Note: the PDK is modified. The flow below ran on ASAP7 with modified .lib files, in which the cells' delays, pin capacitances and power were randomly rescaled. The results are therefore not those of the original ASAP7. The other PDK files (.lef, .gds, wire RC) are unchanged.

--- src/rtl/uart_tx_arbiter_pkg.sv ---
// Shared types and constants for the UART transmit arbiter: FSM state
// encoding, the base value of the source-ID header byte and a width helper.
package uart_tx_arbiter_pkg;

    // Arbiter FSM states; anything other than ST_IDLE means a packet is granted.
    typedef enum logic [1:0] {
        ST_IDLE    = 2'd0,
        ST_HEADER  = 2'd1,
        ST_PAYLOAD = 2'd2
    } state_e;

    // Header byte is HEADER_BASE + requester index, i.e. ASCII '0'..'7'.
    localparam logic [7:0] HEADER_BASE = 8'h30;

    // Index width for n requesters, never narrower than one bit.
    function automatic int clog2_w(input int n);
        if (n <= 2) begin
            return 1;
        end else begin
            return $clog2(n);
        end
    endfunction

endpackage : uart_tx_arbiter_pkg

--- src/rtl/uart_tx_arbiter_rr_arbiter.sv ---
// Combinational round-robin picker: returns the first valid requester found
// searching upward (with wrap) from the one after last_grant_i.
module rr_arbiter
    import uart_tx_arbiter_pkg::*;
#(
    parameter int NUM_REQ = 4,
    parameter int IDW     = clog2_w(NUM_REQ)
) (
    input  logic [NUM_REQ-1:0] valid_i,
    input  logic [IDW-1:0]     last_grant_i,
    output logic [IDW-1:0]     winner_o,
    output logic               any_valid_o
);

    logic           found_s;
    logic [IDW-1:0] idx_s;

    // Rotating priority search starting just above the previous winner.
    always_comb begin
        winner_o    = '0;
        found_s     = 1'b0;
        idx_s       = '0;
        any_valid_o = |valid_i;
        for (int k = 1; k <= NUM_REQ; k++) begin
            idx_s = IDW'((int'(last_grant_i) + k) % NUM_REQ);
            if (!found_s && valid_i[idx_s]) begin
                found_s  = 1'b1;
                winner_o = idx_s;
            end else begin
                found_s  = found_s;
                winner_o = winner_o;
            end
        end
    end

endmodule : rr_arbiter

--- src/rtl/uart_tx_arbiter.sv ---
// Multiplexes NUM_REQ byte-stream requesters onto one UART transmit FIFO
// write port. A requester is granted for a whole packet (optionally prefixed
// by a source-ID header byte); a packet that stalls for TIMEOUT valid-low
// cycles is abandoned with a one-cycle abort pulse.
module uart_tx_arbiter
    import uart_tx_arbiter_pkg::*;
#(
    parameter  int NUM_REQ   = 4,
    parameter  int HEADER_EN = 1,
    parameter  int TIMEOUT   = 1023,
    localparam int IDW       = clog2_w(NUM_REQ)
) (
    input  logic                 clk,
    input  logic                 rst,
    input  logic [NUM_REQ-1:0]   req_valid,
    input  logic [8*NUM_REQ-1:0] req_data,
    input  logic [NUM_REQ-1:0]   req_last,
    output logic [NUM_REQ-1:0]   req_ready,
    output logic [7:0]           tx_data,
    output logic                 tx_strobe,
    input  logic                 tx_full,
    output logic                 busy,
    output logic [IDW-1:0]       grant_id,
    output logic                 abort
);

    localparam int SW = $clog2(TIMEOUT + 1);

    state_e         state_q, state_d;
    logic [IDW-1:0] grant_q, grant_d;
    logic [IDW-1:0] last_grant_q, last_grant_d;
    logic [SW-1:0]  stall_q, stall_d;
    logic           tx_strobe_q, tx_strobe_d;
    logic [7:0]     tx_data_q, tx_data_d;
    logic           abort_q, abort_d;

    logic [IDW-1:0]     winner_s;
    logic               any_valid_s;
    logic               issue_ok_s;
    logic               sel_valid_s;
    logic               sel_last_s;
    logic [7:0]         sel_data_s;
    logic [NUM_REQ-1:0] req_ready_s;

    rr_arbiter #(
        .NUM_REQ (NUM_REQ),
        .IDW     (IDW)
    ) u_rr_arbiter (
        .valid_i      (req_valid),
        .last_grant_i (last_grant_q),
        .winner_o     (winner_s),
        .any_valid_o  (any_valid_s)
    );

    // A write may only be issued when the FIFO has room and the previous
    // cycle carried no strobe, so tx_full always reflects the last write.
    assign issue_ok_s = !tx_full && !tx_strobe_q;

    // Route the granted requester's valid/last/data to the FSM.
    always_comb begin
        sel_valid_s = 1'b0;
        sel_last_s  = 1'b0;
        sel_data_s  = 8'h00;
        for (int i = 0; i < NUM_REQ; i++) begin
            if (grant_q == IDW'(i)) begin
                sel_valid_s = req_valid[i];
                sel_last_s  = req_last[i];
                sel_data_s  = req_data[8*i +: 8];
            end else begin
                sel_valid_s = sel_valid_s;
                sel_last_s  = sel_last_s;
                sel_data_s  = sel_data_s;
            end
        end
    end

    // Next-state, handshake and output-register logic of the packet FSM.
    always_comb begin
        state_d      = state_q;
        grant_d      = grant_q;
        last_grant_d = last_grant_q;
        stall_d      = stall_q;
        tx_strobe_d  = 1'b0;
        tx_data_d    = tx_data_q;
        abort_d      = 1'b0;
        req_ready_s  = '0;

        case (state_q)
            ST_IDLE: begin
                if (any_valid_s) begin
                    grant_d = winner_s;
                    stall_d = '0;
                    state_d = (HEADER_EN != 0) ? ST_HEADER : ST_PAYLOAD;
                end else begin
                    state_d = ST_IDLE;
                end
            end

            ST_HEADER: begin
                if (issue_ok_s) begin
                    tx_strobe_d = 1'b1;
                    tx_data_d   = HEADER_BASE + 8'(grant_q);
                    stall_d     = '0;
                    state_d     = ST_PAYLOAD;
                end else begin
                    state_d = ST_HEADER;
                end
            end

            ST_PAYLOAD: begin
                for (int i = 0; i < NUM_REQ; i++) begin
                    req_ready_s[i] = (grant_q == IDW'(i)) ? issue_ok_s : 1'b0;
                end
                if (sel_valid_s && issue_ok_s) begin
                    tx_strobe_d = 1'b1;
                    tx_data_d   = sel_data_s;
                    stall_d     = '0;
                    if (sel_last_s) begin
                        last_grant_d = grant_q;
                        state_d      = ST_IDLE;
                    end else begin
                        state_d = ST_PAYLOAD;
                    end
                end else if (!sel_valid_s) begin
                    // Only cycles without data count toward the timeout;
                    // back-pressure from a full FIFO never aborts a packet.
                    if (stall_q >= SW'(TIMEOUT - 1)) begin
                        abort_d      = 1'b1;
                        last_grant_d = grant_q;
                        stall_d      = '0;
                        state_d      = ST_IDLE;
                    end else begin
                        stall_d = stall_q + SW'(1);
                    end
                end else begin
                    stall_d = stall_q;
                end
            end

            default: begin
                state_d = ST_IDLE;
            end
        endcase
    end

    // State and output registers; requester 0 wins the first arbitration.
    always_ff @(posedge clk or posedge rst) begin
        if (rst) begin
            state_q      <= ST_IDLE;
            grant_q      <= '0;
            last_grant_q <= IDW'(NUM_REQ - 1);
            stall_q      <= '0;
            tx_strobe_q  <= 1'b0;
            tx_data_q    <= 8'h00;
            abort_q      <= 1'b0;
        end else begin
            state_q      <= state_d;
            grant_q      <= grant_d;
            last_grant_q <= last_grant_d;
            stall_q      <= stall_d;
            tx_strobe_q  <= tx_strobe_d;
            tx_data_q    <= tx_data_d;
            abort_q      <= abort_d;
        end
    end

    assign req_ready = req_ready_s;
    assign tx_data   = tx_data_q;
    assign tx_strobe = tx_strobe_q;
    assign busy      = (state_q != ST_IDLE);
    assign grant_id  = grant_q;
    assign abort     = abort_q;

endmodule : uart_tx_arbiter

--- config.mk ---
export PLATFORM = asap7
export DESIGN_NAME = uart_tx_arbiter
export DESIGN_NICKNAME = d
export VERILOG_FILES = /design/src/rtl/uart_tx_arbiter_pkg.sv /design/src/rtl/uart_tx_arbiter_rr_arbiter.sv /design/src/rtl/uart_tx_arbiter.sv
export SDC_FILE = /design/constraint.sdc
export NUM_CORES = 1
export LEC_CHECK = 0
export BUFFER_PORTS_ARGS = -buffer_cell BUFx2_ASAP7_75t_R
export CORE_ASPECT_RATIO = 1.25
export CORE_MARGIN = 1
export CORE_UTILIZATION = 49
export CORNER = TC
export CTS_CLUSTER_DIAMETER = 20
export DETAILED_ROUTE_END_ITERATION = 6
export GPL_TIMING_DRIVEN = 0
export PLACE_DENSITY = 0.78
export SETUP_SLACK_MARGIN = 30.0
export SYNTH_ARGS = -nofsm -noshare
export SYNTH_HDL_FRONTEND = slang
export SYNTH_SLANG_ARGS = --single-unit
export TC_NLDM_LIB_FILES = /design/modified/asap7sc7p5t_AO_RVT_TT_nldm_211120.lib /design/modified/asap7sc7p5t_INVBUF_RVT_TT_nldm_220122.lib /design/modified/asap7sc7p5t_OA_RVT_TT_nldm_211120.lib /design/modified/asap7sc7p5t_SIMPLE_RVT_TT_nldm_211120.lib /design/modified/asap7sc7p5t_SEQ_RVT_TT_nldm_220123.lib
--- constraint.sdc ---
# times in ps, capacitances in fF
create_clock -name clk -period 260 [get_ports clk]
set_clock_uncertainty 5 [all_clocks]
set_input_delay 0 -clock clk [delete_from_list [all_inputs] [get_ports clk]]
set_output_delay 0 -clock clk [all_outputs]
set_load 2 [all_outputs]
--- asap7_excerpts/config.mk ---
# Some lines of asap7/config.mk
# The design's config.mk overrides what is set with ?=.
export DONT_USE_CELLS          = *x1p*_ASAP7* *xp*_ASAP7*
export DONT_USE_CELLS          += SDF* ICG*
export IO_PLACER_H             ?= M4
export IO_PLACER_V             ?= M5
export PLACE_DENSITY ?= 0.60
export MIN_ROUTING_LAYER       ?= M2
export MIN_CLK_ROUTING_LAYER   ?= M4
export MAX_ROUTING_LAYER       ?= M7
--- asap7_excerpts/tech.lef ---
# Some lines of asap7/lef/asap7_tech_1x_201209.lef
LAYER M2
  TYPE ROUTING ;
  DIRECTION HORIZONTAL ;
  WIDTH 0.018 ;
  PITCH 0.045 0.036 ;
END M2
LAYER M3
  TYPE ROUTING ;
  DIRECTION VERTICAL ;
  PITCH 0.036 ;
  WIDTH 0.018 ;
END M3
LAYER M4
  TYPE ROUTING ;
  DIRECTION HORIZONTAL ;
  PITCH 0.048 ;
  WIDTH 0.024 ;
END M4
LAYER M5
  TYPE ROUTING ;
  DIRECTION VERTICAL ;
  PITCH 0.048 ;
  WIDTH 0.024 ;
END M5
LAYER M6
  TYPE ROUTING ;
  DIRECTION HORIZONTAL ;
  PITCH 0.064 ;
  WIDTH 0.032 ;
END M6
LAYER M7
  TYPE ROUTING ;
  DIRECTION VERTICAL ;
  PITCH 0.064 ;
  WIDTH 0.032 ;
  TYPE ROUTING ;
  DIRECTION VERTICAL ;
END M7
# Some lines of asap7/lef/asap7sc7p5t_28_R_1x_220121a.lef
SITE asap7sc7p5t
  CLASS CORE ;
  SIZE 0.054 BY 0.270 ;
END asap7sc7p5t
--- asap7_excerpts/setRC.tcl ---
# Some lines of asap7/setRC.tcl
# kohm/um and fF/um, for estimates until the routed wires are extracted.
set_layer_rc -layer M2 -resistance 4.62311E-02 -capacitance 1.84542E-01
set_layer_rc -layer M3 -resistance 3.63251E-02 -capacitance 1.53955E-01
set_layer_rc -layer M4 -resistance 2.03083E-02 -capacitance 1.89434E-01
set_layer_rc -layer M5 -resistance 1.93005E-02 -capacitance 1.71593E-01
set_layer_rc -layer M6 -resistance 1.18619E-02 -capacitance 1.76146E-01
set_layer_rc -layer M7 -resistance 1.25311E-02 -capacitance 1.47030E-01
set_wire_rc -signal -resistance 3.23151E-02 -capacitance 1.73323E-01
set_wire_rc -clock -resistance 5.13971E-02 -capacitance 1.44549E-01
--- asap7_excerpts/modified/cells.lib ---
/* modified .lib: these are not the original PDK's values */
/* Excerpt of the modified library that the flow read. It holds, for a selection of cell families,
   the type with the most total area after synthesis of run 1. It also covers part of the worst
   setup path after layout of run 1. Some of that path's arcs have their delay table, with only the
   index points near the path's slews and loads. Of an arc's conditions, only those that set its
   delay on the path are kept. The other tables are samples, cut to their first index points. All
   files have the units and conditions of the first. Other cells, attributes and tables are omitted.
   */
/* /design/modified/asap7sc7p5t_AO_RVT_TT_nldm_211120.lib (modified) */
library (asap7sc7p5t_AO_RVT_TT_nldm_211120) {
  delay_model : table_lookup;
  capacitive_load_unit (1,ff);
  leakage_power_unit : "1pW";
  time_unit : "1ps";
  voltage_unit : "1V";
  input_threshold_pct_fall : 50;
  input_threshold_pct_rise : 50;
  nom_voltage : 0.7;
  output_threshold_pct_fall : 50;
  output_threshold_pct_rise : 50;
  slew_lower_threshold_pct_fall : 10;
  slew_lower_threshold_pct_rise : 10;
  slew_upper_threshold_pct_fall : 90;
  slew_upper_threshold_pct_rise : 90;
  lu_table_template (delay_template_7x7_x1) {
    variable_1 : input_net_transition;
    variable_2 : total_output_net_capacitance;
  }
  cell (AO21x1_ASAP7_75t_R) {
    area : 0.08748;
    leakage_power () {
      value : 63.0932;
    }
    pin (Y) {
      direction : output;
      function : "(A1 * A2) + (B)";
      max_capacitance : 46.08;
    }
    pin (A1) {
      direction : input;
      capacitance : 0.767314;
    }
    pin (A2) {
      direction : input;
      capacitance : 0.786628;
    }
    pin (B) {
      direction : input;
      capacitance : 0.787617;
    }
  }
  cell (AO32x1_ASAP7_75t_R) {
    area : 0.11664;
    pin (Y) {
      direction : output;
      function : "(A1 * A2 * A3) + (B1 * B2)";
      max_capacitance : 46.08;
      timing () {
        related_pin : "A3";
        timing_sense : positive_unate;
        timing_type : combinational;
        when : "(A1 * A2 * B1 * !B2)";
        cell_rise (delay_template_7x7_x1) {
          index_1 ("5, 10");
          index_2 ("0.72, 1.44, 2.88");
          values ( \
            "28.3134, 32.9444, 40.9289", \
            "29.5637, 34.1918, 42.1765" \
          );
        }
      }
    }
    pin (A1) {
      direction : input;
      capacitance : 0.693311;
    }
    pin (A2) {
      direction : input;
      capacitance : 0.575283;
    }
    pin (A3) {
      direction : input;
      capacitance : 0.642151;
    }
    pin (B1) {
      direction : input;
      capacitance : 0.61141;
    }
    pin (B2) {
      direction : input;
      capacitance : 0.553564;
    }
  }
  cell (AOI221x1_ASAP7_75t_R) {
    area : 0.20412;
    pin (Y) {
      direction : output;
      function : "(!A1 * !B1 * !C) + (!A1 * !B2 * !C) + (!A2 * !B1 * !C) + (!A2 * !B2 * !C)";
      max_capacitance : 46.08;
      timing () {
        related_pin : "C";
        timing_sense : negative_unate;
        timing_type : combinational;
        when : "(A1 * !A2 * B1 * !B2)";
        cell_fall (delay_template_7x7_x1) {
          index_1 ("10, 20, 40");
          index_2 ("1.44, 2.88");
          values ( \
            "19.1997, 28.1522", \
            "23.2919, 32.3433", \
            "30.8597, 41.0221" \
          );
        }
      }
    }
    pin (A1) {
      direction : input;
      capacitance : 1.21754;
    }
    pin (A2) {
      direction : input;
      capacitance : 1.15294;
    }
    pin (B1) {
      direction : input;
      capacitance : 1.2171;
    }
    pin (B2) {
      direction : input;
      capacitance : 1.16072;
    }
    pin (C) {
      direction : input;
      capacitance : 1.19957;
    }
  }
}
/* /design/modified/asap7sc7p5t_INVBUF_RVT_TT_nldm_220122.lib (modified) */
library (asap7sc7p5t_INVBUF_RVT_TT_nldm_211120) {
  lu_table_template (delay_template_7x7_x1) {
    variable_1 : input_net_transition;
    variable_2 : total_output_net_capacitance;
  }
  cell (BUFx2_ASAP7_75t_R) {
    area : 0.0729;
    leakage_power () {
      value : 66.8487;
    }
    pin (Y) {
      direction : output;
      function : "A";
      max_capacitance : 92.16;
    }
    pin (A) {
      direction : input;
      capacitance : 0.603735;
    }
  }
  cell (BUFx3_ASAP7_75t_R) {
    area : 0.08748;
    pin (Y) {
      direction : output;
      function : "A";
      max_capacitance : 92.16;
      timing () {
        related_pin : "A";
        timing_sense : positive_unate;
        timing_type : combinational;
        cell_fall (delay_template_7x7_x1) {
          index_1 ("10, 20");
          index_2 ("1.44, 2.88");
          values ( \
            "15.9496, 17.8928", \
            "19.1596, 21.0857" \
          );
        }
      }
    }
    pin (A) {
      direction : input;
      capacitance : 0.711437;
    }
  }
  cell (INVx1_ASAP7_75t_R) {
    area : 0.04374;
    leakage_power () {
      value : 34.788;
    }
    pin (Y) {
      direction : output;
      function : "!A";
      max_capacitance : 46.08;
      timing () {
        related_pin : "A";
        timing_sense : negative_unate;
        timing_type : combinational;
        cell_rise (delay_template_7x7_x1) {
          index_1 ("5, 10");
          index_2 ("0.72, 1.44");
          values ( \
            "8.35765, 11.9079", \
            "10.5262, 14.0552" \
          );
        }
      }
    }
    pin (A) {
      direction : input;
      capacitance : 0.719116;
    }
  }
}
/* /design/modified/asap7sc7p5t_OA_RVT_TT_nldm_211120.lib (modified) */
library (asap7sc7p5t_OA_RVT_TT_nldm_211120) {
  lu_table_template (delay_template_7x7_x1) {
    variable_1 : input_net_transition;
    variable_2 : total_output_net_capacitance;
  }
  power_lut_template (power_template_7x7_x1) {
    variable_1 : input_transition_time;
    variable_2 : total_output_net_capacitance;
  }
  cell (OA211x2_ASAP7_75t_R) {
    area : 0.11664;
    leakage_power () {
      value : 104.574;
    }
    pin (Y) {
      direction : output;
      function : "(A1 * B * C) + (A2 * B * C)";
      max_capacitance : 92.16;
      timing () {
        related_pin : "A1";
        timing_sense : positive_unate;
        timing_type : combinational;
        cell_rise (delay_template_7x7_x1) {
          index_1 ("5, 10, 20");
          index_2 ("1.44, 2.88, 5.76");
          values ( \
            "17.9739, 20.8344, 25.6102", \
            "18.9366, 21.8007, 26.5709", \
            "21.0513, 23.905, 28.6611" \
          );
        }
      }
      internal_power () {
        related_pin : "C";
        when : "(!A1 * A2 * B)";
        rise_power (power_template_7x7_x1) {
          index_1 ("5, 10");
          index_2 ("1.44, 2.88, 5.76");
          values ( \
            "0.257256, 0.265706, 0.276502", \
            "0.254561, 0.263202, 0.27474" \
          );
        }
      }
    }
    pin (A1) {
      direction : input;
      capacitance : 0.546663;
    }
    pin (A2) {
      direction : input;
      capacitance : 0.578937;
    }
    pin (B) {
      direction : input;
      capacitance : 0.441069;
    }
    pin (C) {
      direction : input;
      capacitance : 0.452988;
    }
  }
}
/* /design/modified/asap7sc7p5t_SIMPLE_RVT_TT_nldm_211120.lib (modified) */
library (asap7sc7p5t_SIMPLE_RVT_TT_nldm_211120) {
  lu_table_template (delay_template_7x7_x1) {
    variable_1 : input_net_transition;
    variable_2 : total_output_net_capacitance;
  }
  power_lut_template (power_template_7x7_x1) {
    variable_1 : input_transition_time;
    variable_2 : total_output_net_capacitance;
  }
  cell (AND3x1_ASAP7_75t_R) {
    area : 0.08748;
    leakage_power () {
      value : 67.5092;
    }
    pin (Y) {
      direction : output;
      function : "(A * B * C)";
      max_capacitance : 46.08;
      timing () {
        related_pin : "A";
        timing_sense : positive_unate;
        timing_type : combinational;
        cell_rise (delay_template_7x7_x1) {
          index_1 ("5, 10, 20");
          index_2 ("0.72, 1.44, 2.88");
          values ( \
            "16.2084, 19.0073, 23.7941", \
            "17.1673, 20.0012, 24.733", \
            "19.2882, 22.0407, 26.8191" \
          );
        }
      }
    }
    pin (A) {
      direction : input;
      capacitance : 0.784374;
    }
    pin (B) {
      direction : input;
      capacitance : 0.73551;
    }
    pin (C) {
      direction : input;
      capacitance : 0.734546;
    }
  }
  cell (NAND2x1_ASAP7_75t_R) {
    area : 0.08748;
    leakage_power () {
      value : 40.1436;
    }
    pin (Y) {
      direction : output;
      function : "(!A) + (!B)";
      max_capacitance : 46.08;
      timing () {
        related_pin : "A";
        timing_sense : negative_unate;
        timing_type : combinational;
        cell_rise (delay_template_7x7_x1) {
          index_1 ("5, 10");
          index_2 ("0.72, 1.44, 2.88");
          values ( \
            "7.1602, 9.2055, 13.1947", \
            "8.34382, 10.4563, 14.4322" \
          );
        }
      }
      internal_power () {
        related_pin : "B";
        rise_power (power_template_7x7_x1) {
          index_1 ("5, 10");
          index_2 ("0.72, 1.44, 2.88");
          values ( \
            "0.302476, 0.314508, 0.324254", \
            "0.290577, 0.300004, 0.310908" \
          );
        }
      }
    }
    pin (A) {
      direction : input;
      capacitance : 1.11891;
    }
    pin (B) {
      direction : input;
      capacitance : 1.11907;
    }
  }
  cell (NOR2x1_ASAP7_75t_R) {
    area : 0.08748;
    leakage_power () {
      value : 64.8296;
    }
    pin (Y) {
      direction : output;
      function : "(!A * !B)";
      max_capacitance : 46.08;
      timing () {
        related_pin : "A";
        timing_sense : negative_unate;
        timing_type : combinational;
        cell_rise (delay_template_7x7_x1) {
          index_1 ("5, 10, 20");
          index_2 ("0.72, 1.44, 2.88");
          values ( \
            "9.59102, 12.4904, 18.2021", \
            "11.1448, 14.0671, 19.8085", \
            "13.6119, 16.8636, 22.6358" \
          );
        }
      }
    }
    pin (A) {
      direction : input;
      capacitance : 1.22166;
    }
    pin (B) {
      direction : input;
      capacitance : 1.24096;
    }
  }
  cell (OR2x6_ASAP7_75t_R) {
    area : 0.17496;
    pin (Y) {
      direction : output;
      function : "(A) + (B)";
      max_capacitance : 184.32;
      timing () {
        related_pin : "A";
        timing_sense : positive_unate;
        timing_type : combinational;
        cell_fall (delay_template_7x7_x1) {
          index_1 ("5, 10, 20");
          index_2 ("2.88, 5.76");
          values ( \
            "27.1549, 30.2238", \
            "28.8495, 31.9827", \
            "32.0496, 35.1157" \
          );
        }
      }
    }
    pin (A) {
      direction : input;
      capacitance : 1.56581;
    }
    pin (B) {
      direction : input;
      capacitance : 1.5445;
    }
  }
  cell (OR3x1_ASAP7_75t_R) {
    area : 0.08748;
    leakage_power () {
      value : 63.2234;
    }
    pin (Y) {
      direction : output;
      function : "(A) + (B) + (C)";
      max_capacitance : 46.08;
      timing () {
        related_pin : "A";
        timing_sense : positive_unate;
        timing_type : combinational;
        cell_fall (delay_template_7x7_x1) {
          index_1 ("10, 20, 40");
          index_2 ("0.72, 1.44");
          values ( \
            "28.9284, 32.8118", \
            "32.0284, 35.9023", \
            "37.9383, 41.8999" \
          );
        }
      }
    }
    pin (A) {
      direction : input;
      capacitance : 0.910924;
    }
    pin (B) {
      direction : input;
      capacitance : 0.851715;
    }
    pin (C) {
      direction : input;
      capacitance : 0.852156;
    }
  }
  cell (TIEHIx1_ASAP7_75t_R) {
    area : 0.04374;
    leakage_power () {
      value : 0.438416;
    }
    pin (H) {
      direction : output;
      function : "1";
    }
  }
  cell (XOR2x2_ASAP7_75t_R) {
    area : 0.16038;
    leakage_power () {
      value : 107.683;
    }
    pin (Y) {
      direction : output;
      function : "(A * !B) + (!A * B)";
      max_capacitance : 92.16;
      timing () {
        related_pin : "A";
        timing_sense : negative_unate;
        timing_type : combinational;
        when : "B";
        cell_rise (delay_template_7x7_x1) {
          index_1 ("5, 10");
          index_2 ("1.44, 2.88");
          values ( \
            "27.9848, 31.3009", \
            "29.4043, 32.7146" \
          );
        }
      }
    }
    pin (A) {
      direction : input;
      capacitance : 0.920837;
    }
    pin (B) {
      direction : input;
      capacitance : 0.972031;
    }
  }
}
/* /design/modified/asap7sc7p5t_SEQ_RVT_TT_nldm_220123.lib (modified) */
library (asap7sc7p5t_SEQ_RVT_TT_nldm_220123) {
  lu_table_template (delay_template_7x7) {
    variable_1 : input_net_transition;
    variable_2 : total_output_net_capacitance;
  }
  power_lut_template (passive_power_template_7x1) {
    variable_1 : input_transition_time;
  }
  cell (DFFASRHQNx1_ASAP7_75t_R) {
    area : 0.37908;
    leakage_power () {
      value : 233.73;
    }
    pin (QN) {
      direction : output;
      function : "IQN";
      max_capacitance : 46.08;
      timing () {
        related_pin : "CLK";
        timing_sense : non_unate;
        timing_type : rising_edge;
        cell_fall (delay_template_7x7) {
          index_1 ("40, 80");
          index_2 ("0.72, 1.44");
          values ( \
            "47.9128, 52.3502", \
            "54.144, 58.5961" \
          );
        }
      }
    }
    pin (CLK) {
      direction : input;
      capacitance : 0.564737;
      internal_power () {
        when : "(!D * !RESETN * !SETN * !QN)";
        rise_power (passive_power_template_7x1) {
          index_1 ("5, 10, 20");
          values ( \
            "0.277695, 0.274672, 0.269597" \
          );
        }
      }
    }
    pin (D) {
      direction : input;
      capacitance : 0.685248;
    }
    pin (RESETN) {
      direction : input;
      capacitance : 0.902544;
    }
    pin (SETN) {
      direction : input;
      capacitance : 1.31693;
    }
    ff (IQN,IQNN) {
      clear : "!SETN";
      clocked_on : "CLK";
      next_state : "!D";
      preset : "!RESETN";
    }
  }
}
Results with the modified .lib:
=== Use of the excerpt's cells after synthesis of run 1 ===
{| class="wikitable"
|+ Cells by type
! cell !! count !! area (µm²)
|-
| DFFASRHQNx1 || 26 || 9.856
|-
| OA211x2 || 17 || 1.983
|-
| NAND2x1 || 21 || 1.837
|-
| INVx1 || 41 || 1.793
|-
| OR3x1 || 15 || 1.312
|-
| AND3x1 || 14 || 1.225
|-
| AO21x1 || 13 || 1.137
|-
| BUFx2 || 12 || 0.875
|-
| AOI221x1 || 2 || 0.408
|-
| AO32x1 || 2 || 0.233
|-
| NOR2x1 || 2 || 0.175
|-
| XOR2x2 || 1 || 0.160
|-
| BUFx3 || 1 || 0.087
|-
| TIEHIx1 || 1 || 0.044
|-
| types not in the excerpt (18) || 75 || 8.004
|-
| all cells || 243 || 29.131
|}

=== Slew, load and delay along the final worst setup path of run 1 ===
Extracted parasitics: loads include the wires, and delays are computed at the effective capacitance, not at the whole load.

* Path type: register to register
* Clock arrival at the launching flip-flop: 47.6 ps

{| class="wikitable"
|+ Arcs
! cell !! pins !! transitions !! wire delay to the input (ps) !! input slew (ps) !! load (fF) !! arc delay (ps) !! output arrival (ps)
|-
| DFFASRHQNx1 || CLK->QN || rise->fall || 0.0 || 46.3 || 0.74 || 49.0 || 96.6
|-
| BUFx3 || A->Y || fall->fall || 0.1 || 16.0 || 2.55 || 19.3 || 115.9
|-
| XOR2x2 || A->Y || fall->rise || 0.2 || 9.3 || 0.67 || 27.4 || 143.5
|-
| AO32x1 || A3->Y || rise->rise || 0.0 || 8.3 || 1.35 || 33.1 || 176.7
|-
| AOI221x1 || C->Y || rise->fall || 0.1 || 24.0 || 1.78 || 26.9 || 203.8
|-
| BUFx8 || A->Y || fall->fall || 0.1 || 43.2 || 7.78 || 34.1 || 238.0
|-
| OR2x6 || A->Y || fall->fall || 1.4 || 14.9 || 1.86 || 29.3 || 268.7
|-
| OR3x1 || A->Y || fall->fall || 0.2 || 10.9 || 1.38 || 32.8 || 301.7
|-
| AOI22x1 || B1->Y || fall->rise || 0.1 || 18.4 || 1.26 || 22.6 || 324.3
|}

* Arrival: 324.4 ps
* Data required time: 288.1 ps
* Path slack: -36.4 ps

Results with the modified .lib:
==> results of run 1 <==
-- stage by stage --
stage	cells	util (%)	hold WS (ps)	area, sq um
6_report	471	79.9	2.79	45.9
5_1_grt	471	79.9	2.70	45.9
4_1_cts	460	77.9	1.17	44.7
3_5_place_dp	390	64.0	26.0	36.7
3_3_place_gp	388	63.5	37.4	36.4
2_1_floorplan	268	-	21.5	30.4
-- per-layer routing --
layer  vias up  GRT usage [%]  wire, microns
M1        1146              -              -
M2        1587           20.1            245
M3         270           24.1            463
M4          44           3.85            113
M5           0           3.47             43
M6           0              0              0
M7           -              0              0
-- cell type report --
class	count	area share, %
tap	62	3.94
sequential	26	21.5
buffer	15	4.86
tie	26	2.48
inverter	45	4.96
multi-input combinational	156	35.9
clock inverter	1	0.159
clock buffer	3	0.477
timing repair buffer	137	25.7
-- sequential cells by signal, summed over array words and instances, names as in the netlist --
name,cells
state_q,2
abort,1
stall_q,10
tx_strobe,1
last_grant_q,2
grant_id,2
tx_data,8
-- cell usage after synthesis (all sizes together) --
master,number,area share (%)
TIEHI,1,0.15
OA211,17,6.8
OR2,5,1.5
OR3,15,4.5
BUF,15,4.3
XOR2,1,0.55
OA21,11,3.9
AOI21,7,2.8
AO221,3,1.5
NOR2,2,0.60
AO21,14,4.3
OAI21,10,4.0
OR5,1,0.40
AOI22,1,0.50
AOI221,2,1.4
AND3,14,4.2
AO32,3,1.3
INV,45,7.0
NOR3,1,0.55
OR4,11,3.9
DFFASRHQN,26,34
OAI22,1,0.50
NAND2,21,6.3
AND4,5,1.8
AO22,2,0.95
AND2,9,2.7
-- power breakdown --
| part | internal (mW) | total, mW | switching [mW] |
|---|---|---|---|
| Combinational | 0.412 | 0.794 | 0.382 |
| Clock | 0.0125 | 0.0570 | 0.0445 |
| Sequential | 0.147 | 0.178 | 0.0311 |
| Total | 0.571 | 1.03 | 0.457 |
-- timing repair --
action | CTS | global route
pin swaps | 19 | 15
setup endpoints to repair | 25 | 27
setup buffers | 35 | 10
endpoints found under the hold margin | 11 | 0
cloned | 2 | 1
resized for setup | 62 | 8
hold buffers | 29 | 0
-- worst paths after layout --
kind	endpoint	slack (ps)	cells after the start
max in group asynchronous	last_grant_q[1]	212	5
worst max register to register	stall_q[9]	-36	8
worst min-delay path	tx_data[7]	3	6
worst max-delay path	stall_q[9]	-36	8
min in group asynchronous	stall_q[3]	4	5
worst min register to register	tx_data[6]	36	1
-- tightest hold or removal path, stage by stage --
cell and delay [ps]:
BUFx2 13, BUFx2 15, INVx1 8, OA211x2 17
OR4x1 18, OAI21x1 6
-- kinds of logic (layout without fill, tap and decap cells) --
group | after synthesis | count (layout) | synth area share [%]
simple gates | 84 | 84 | 26.4
compound gates | 71 | 71 | 27.8
buf+inv | 60 | 201 | 11.3
flops | 26 | 26 | 33.8
other cells | 1 | 26 | 0.150
xor+xnor | 1 | 1 | 0.551
==> metrics.md, run 1 <==
| Metric | Value |
|---|---|
| Post-synthesis sequential area ratio | 33.8% |
| Worst Slack Setup Final | -36.4 ps |
| Antenna-violating nets left | 0 |
| Cell count after synthesis | 243 |
| Core area | 57.4 sq um |
| Largest net degree at the start of global routing | 16 |
| Worst path top cell family by delay | compound AO/OA/AOI/OAI gates |
| Remaining DRCs | 0 |
| Power per cell area | 22400 nW/um^2 |
| Commonest non-fill, non-tap cell in the layout | BUFx2 |
| RSZ-0062 raised after global routing | yes |
| Minimum clock period | 296 ps |
| WP buf/inv | 2 |
| FF/Latch Area | 9.86 sq um |
| Fin Setup TNS | -314 ps |
| Crit path cell chain | BUFx3 > XOR2x2 > AO32x1 > AOI221x1 > BUFx8 > OR2x6 > OR3x1 > AOI22x1 |
| Die width | 8.90 microns |
| Average wire per standard cell | 1.84 microns |
| Clk Latency, worst-skew pair | 49 ps |
| Leakage | 23.4 nW |
| Die ar. | 94.5 sq um |
| Setup violators final | 20 |
| Max Clk Rate | 3370 MHz |
| I/O Pins | 60 |
| Critical path peak fanout | 7 |
| # rows | 31 |
| Critical path endpoint category | flop |
| Max-cap violations | 0 |
| Worst-Margin Slew | 55.4 ps |
| Register bit total from synthesis | 26 |
| Worst hold-check path type | in -> reg |
| Worst r2r src | state_q[0] |
| Avg Vias per Cell | 6.47 |
| Status | finished, violations left |
| Die Ht | 10.6 microns |
| Critical path class | reg -> reg |
| Worst path required time | 288 ps |
| First-pass detailed-route iteration total | 4 |
| Final Max Slew Viols | 0 |
| GRT Util Overall | 10.7% |
| Syn-to-layout area delta | 57.5% |
| Iteration-0 DRC Markers | 104 |
| Design Power | 1.03 mW |
| H-Tree Depth | 1 |
| Startpoint Class | flop |
| Slew HR | 82.7% |
| Via Count | 3047 |
| Vias in the first global route | 2900 |
| CTS buffer count | 3 |
| Antenna cell count | 0 |
| Synth Cell Area | 29.1 sq um |
| Number of distinct library cells after synthesis | 32 |
| CTS tree | done |
| Multi-input logic area | 16.5 sq um |
| PortBufs | 58 |
| Hold_sp | req_data[15] |
| VDD IR max | 6.66 mV |
| Final #Nets | 453 |
| DPL Wire Length | 513 microns |
| Reg clk slew, reported paths | 49 ps |
| Final wirelength | 866 microns |
| Initial Util | 50.7% |
| # fillers | 244 |
| Commonest non-fill, non-tap cells in the layout | BUFx2 (89), BUFx3 (41), INVx1 (40), DFFASRHQNx1 (26), TIEHIx1 (26) |
| Synthesized area per cell | 0.120 sq um |
| Failing checks | setup timing |
| First-pass GRT wire length | 1280 microns |
| WP data arrival | 324 ps |
| CTS root buffer | BUFx2 |
| Pre-CTS setup slack | -48.6 ps |
| GPL Wtd Cong | 0.551 |
| Share of cells above drive strength 1 | 52.6% |
| Critical path's slowest cell | DFFASRHQNx1 |
| Clock Tree Buf Depth | 2 |
| Worst Setup SP | state_q[0] |
| CP max stage delay | 49 ps |
| CTS Sinks | 26 |
| Tcrit/Tclk final | 114% |
| Final global-route overflow total | 0 |
| Synth Warn # | 1 |
| Final Hold Viols | 0 |
No activity file was read; power rests on OpenSTA's default activity.
==> run 2, diff against run 1 <==
GPL_TIMING_DRIVEN = not set   (was 0)
Results with the modified .lib:
==> metrics.md, run 2 (synthesis gave the netlist of run 1 again) <==
| Metric | Value |
|---|---|
| Largest net degree at the start of global routing | 24 |
| Worst-Margin Slew | 121 ps |
| Reg clk slew, reported paths | 48 ps |
| WHS Endpoint | tx_data[7] |
| PortBufs | 59 |
| Slew HR | 62.3% |
| Die Ht | 10.6 microns |
| Iteration-0 DRC Markers | 42 |
| Pre-CTS setup slack | -14.6 ps |
| Avg Vias per Cell | 6.25 |
| Startpoint Class | flop |
| Power per cell area | 22000 nW/um^2 |
| H-Tree Depth | 1 |
| CP max stage delay | 67 ps |
| # rows | 31 |
| First-pass GRT wire length | 1240 microns |
| Largest register by flop count | stall_q |
| CTS buffer count | 3 |
| Worst Slack Setup Final | -21.6 ps |
| Routed length on M3 | 449 microns |
| Remaining DRCs | 0 |
| Most frequent CP cell | BUFx6f |
| GPL Wtd Cong | 0.586 |
| Minimum clock period | 282 ps |
| Multi-input logic area | 16.2 sq um |
| Max-cap violations | 0 |
| Vias in the first global route | 2940 |
| M4 routed WL | 85 microns |
| DPL Wire Length | 554 microns |
| GRT Util Overall | 10.2% |
| Critical path's slowest cell | DFFASRHQNx1 |
| Antenna-violating nets left | 0 |
| Fin Setup TNS | -223 ps |
| Worst r2r src | grant_id[0] |
| Syn-to-layout area delta | 54.0% |
| Worst R2R End | tx_data[3] |
| Commonest non-fill, non-tap cell in the layout | BUFx2 |
| Hold Path Stages | 6 |
| CTS Sinks | 26 |
| Final #Nets | 454 |
| DRT M2 WL | 245 microns |
| Final Max Slew Viols | 0 |
| Clock Tree Buf Depth | 2 |
| I/O Pins | 60 |
| Worst hold-check path type | in -> reg |
| Final wirelength | 810 microns |
| Share of cells above drive strength 1 | 51.7% |
| Initial Util | 50.7% |
| Critical path endpoint category | flop |
| Hold WS | -1.20 ps |
| Die width | 8.90 microns |
| Final Hold Viols | 2 |
| Core area | 57.4 sq um |
| Leakage | 22.6 nW |
| Setup slack, reg-to-reg | -22 ps |
| Commonest non-fill, non-tap cells in the layout | BUFx2 (85), BUFx3 (54), INVx1 (40), DFFASRHQNx1 (26), TIEHIx1 (26) |
| First-pass detailed-route iteration total | 4 |
| Via Count | 2950 |
| Setup violators final | 18 |
| Critical path class | reg -> reg |
| Critical path peak fanout | 9 |
| Average wire per standard cell | 1.72 microns |
| Crit path cell chain | BUFx6f > OA211x2 > OR3x1 > AO21x1 > BUFx6f > OR4x1 > OAI21x1 |
| RSZ-0062 raised after global routing | yes |
| VDD IR max | 5.93 mV |
| Worst path required time | 291 ps |
| FF/Latch Area | 9.86 sq um |
| CTS tree | done |
| Clk Latency, worst-skew pair | 49 ps |
| Hold_sp | req_data[7] |
| Final global-route overflow total | 0 |
| FF-to-FF path depth | 7 |
| WP data arrival | 312 ps |
| CTS root buffer | BUFx2 |
| Largest register FFs | 10 |
| Tcrit/Tclk final | 108% |
| Failing checks | hold timing, setup timing |
| Status | finished, violations left |
| # fillers | 264 |
| Design Power | 0.988 mW |
| Antenna cell count | 0 |
| Max Clk Rate | 3550 MHz |
| Die ar. | 94.5 sq um |
-- run 2: metal layers --
layer	vias to the layer above	GRT usage (%)	part of all wire [%]
M1	1148	-	-
M2	1571	18.8	30
M3	197	24.0	55
M7	-	0	0
M4	34	3.27	10
M6	0	0	0
M5	0	2.83	3.6
-- run 2: stage by stage --
step	utilization [%]	hold slack, ps	std cells	instance area (sq um)
global placement	69.0	32.2	423	39.6
detailed placement	69.0	32.1	423	39.6
floorplan	-	21.5	268	30.4
finish	78.2	-1.20	472	44.9
CTS	76.5	0.0932	464	43.9
global route	78.2	-1.01	472	44.9
-- run 2: area by class of cell --
cell class,count,area share [%]
multi-input combinational,156,36.0
timing repair buffer,153,29.8
sequential,26,22.0
inverter,45,5.04
tap,62,4.03
tie,26,2.53
clock buffer,3,0.487
clock inverter,1,0.162
-- run 2: what timing repair did --
item                                    CTS  global route
hold buffers                             26             0
cloned                                    0             0
endpoints found under the setup margin   24            25
pin swaps                                14             6
resized for setup                        32             9
setup buffers                            11             8
hold endpoints to repair                 13             0
-- run 2: how the worst max path moves through the flow --
stage,startpoint,end,cells past startpoint
after floorplan,state_q[0],stall_q[9],8
after global placement,state_q[0],stall_q[9],7
after detailed placement,state_q[0],stall_q[2],8
after CTS,state_q[1],stall_q[9],7
after global routing,grant_id[0],tx_data[3],7
final,grant_id[0],tx_data[3],7
-- run 2: critical path, delay by kind of cell (launching register included) --
kind,cells,cell delay (ps)
AOI/OAI and AO/OA,3,65
DFF,1,67
buffers and inverters,2,47
and+or+nand+nor,2,81
-- run 2: report_power, final --
part	switching, mW	leakage, nW	internal (mW)	total [mW]
Combinational	0.359	19.0	0.387	0.745
Sequential	0.0383	3.36	0.147	0.186
Clock	0.0446	0.152	0.0125	0.0570
==> run 3, diff against run 2 <==
--- a/config.mk
+++ b/config.mk
@@ -7,5 +7,4 @@
 export LEC_CHECK = 0
 export BUFFER_PORTS_ARGS = -buffer_cell BUFx2_ASAP7_75t_R
-export CORE_ASPECT_RATIO = 1.25
 export CORE_MARGIN = 1
 export CORE_UTILIZATION = 49
--- a/constraint.sdc
+++ b/constraint.sdc
@@ -4,3 +4,3 @@
 set_input_delay 0 -clock clk [delete_from_list [all_inputs] [get_ports clk]]
 set_output_delay 0 -clock clk [all_outputs]
-set_load 2 [all_outputs]
+set_load 10 [all_outputs]
Results with the modified .lib:
==> metrics.md, run 3 (synthesis gave the netlist of run 1 again) <==
| Metric | Value |
|---|---|
| Avg Vias per Cell | 6.49 |
| H-Tree Depth | 1 |
| CTS Sinks | 26 |
| PortBufs | 59 |
| Final Hold Viols | 1 |
| Commonest non-fill, non-tap cell in the layout | BUFx2 |
| Final #Nets | 456 |
| Critical path endpoint category | flop |
| VDD IR max | 7.43 mV |
| Antenna-violating nets left | 0 |
| Final Max Slew Viols | 0 |
| Clock Tree Buf Depth | 2 |
| Die width | 9.71 microns |
| Tcrit/Tclk final | 110% |
| Largest net degree at the start of global routing | 18 |
| Design area | 45.7 sq um |
| Syn-to-layout area delta | 56.9% |
| CTS tree | done |
| Max Clk Rate | 3500 MHz |
| Critical path peak fanout | 6 |
| Final core utilization | 78.8% |
| Status | finished, violations left |
| Hold WS | -0.373 ps |
| Worst hold-check path type | in -> reg |
| Reg clk slew, reported paths | 48 ps |
| Commonest non-fill, non-tap cells in the layout | BUFx2 (80), BUFx3 (52), INVx1 (39), DFFASRHQNx1 (26), TIEHIx1 (26) |
| First-pass GRT wire length | 1220 microns |
| WP buf/inv | 4 |
| Vias in the first global route | 2812 |
| Antenna cell count | 0 |
| Max-cap violations | 0 |
| Crit path depth | 9 |
| Worst path required time | 292 ps |
| Setup violators final | 21 |
| Via Count | 3038 |
| Area of placed instances | 39.2 sq um |
| Clk Latency, worst-skew pair | 49 ps |
| Final wirelength | 826 microns |
| FF-to-FF path depth | 9 |
| Startpoint Class | flop |
| Critical path's slowest cell | DFFASRHQNx1 |
| Worst path top cell family by delay | compound AO/OA/AOI/OAI gates |
| WP data arrival | 317 ps |
| CP max stage delay | 59 ps |
| Fin Setup TNS | -333 ps |
| Most frequent CP cell | BUFx3 |
| Die Ht | 9.71 microns |
| First-pass detailed-route iteration total | 3 |
| Core area | 58.0 sq um |
| Critical path class | reg -> reg |
| Final global-route overflow total | 0 |
| Hold Path Stages | 6 |
| Failing checks | hold timing, setup timing |
| DPL Wire Length | 545 microns |
| Initial Util | 50.3% |
| Worst-Margin Slew | 152 ps |
| Design Power | 1.11 mW |
| Slew HR | 52.7% |
| CTS buffer count | 3 |
| Worst Slack Setup Final | -25.4 ps |
| # rows | 28 |
| I/O Pins | 60 |
| Iteration-0 DRC Markers | 84 |
| Die ar. | 94.3 sq um |
| Leakage | 23.7 nW |
| Crit path cell chain | BUFx3 > AND2x4 > AO32x1 > AOI221x1 > BUFx3 > BUFx3 > BUFx6f > AO21x1 > AO32x1 |
| Average wire per standard cell | 1.76 microns |
| GPL Wtd Cong | 0.528 |
| CTS root buffer | BUFx2 |
| Minimum clock period | 285 ps |
| RSZ-0062 raised after global routing | yes |
| Largest register FFs | 10 |
| Power per cell area | 24300 nW/um^2 |
| GRT Util Overall | 9.73% |
| Share of cells above drive strength 1 | 52.7% |
| Remaining DRCs | 0 |
| Largest register by flop count | stall_q |
==> run 3: metal layers <==
layer / track usage (%) / wire length (microns) / up-vias / part of all wire [%]
M1: - / - / 1152 / -
M2: 19.3 / 245 / 1595 / 30
M3: 22.0 / 458 / 245 / 55
M4: 2.57 / 89 / 46 / 11
M5: 2.90 / 31 / 0 / 3.8
M6: 0 / 0 / 0 / 0
M7: 0 / 0 / - / 0
==> run 3: path summary, 6_finish.rpt <==
check | slack [ps] | start | endpoint
min reg2reg | 35 | tx_data[3] | tx_data[3]
max | -25 | state_q[1] | stall_q[3]
max reg2reg | -25 | state_q[1] | stall_q[3]
min in group asynchronous | 13 | rst | tx_data[2]
max in group asynchronous | 146 | rst | tx_strobe
min | -0.4 | req_last[3] | state_q[1]
==> run 3: what timing repair did <==
action,in CTS,in global routing
setup buffers,16,11
gates resized for setup,42,14
cloned,1,0
pin swaps,14,13
endpoints found under the hold margin,12,1
endpoints found under the setup margin,26,27
hold buffers,22,1
==> run 3: through the flow <==
stage          setup slack [ps]  instances
2_1_floorplan             -38.5        268
3_3_place_gp              -7.82        413
3_5_place_dp              -10.2        413
4_1_cts                   -15.6        456
5_1_grt                   -32.8        468
6_report                  -25.4        468
==> run 3: worst min-delay path: cells and delay by family <==
| kind | cells | cell delay, ps |
|---|---|---|
| AND/OR/NAND/NOR | 1 | 10 |
| AO/OA/AOI/OAI | 3 | 43 |
| buffers and inverters | 2 | 19 |
==> run 3: layout make-up <==
type                       instances  area, sq um
clock buffer                       3        0.219
clock inverter                     1       0.0729
fill                             246         12.3
inverter                          45         2.32
multi-input combinational        156         16.4
sequential                        26         9.86
tap                               56         1.63
tie                               26         1.14
timing repair buffer             155         14.0
==> run 3: power breakdown <==
group          switching (mW)  leakage, nW  internal (mW)
logic                   0.454         20.2          0.411
registers              0.0407         3.36          0.147
clock network          0.0454        0.152         0.0125
total                   0.540         23.7          0.571
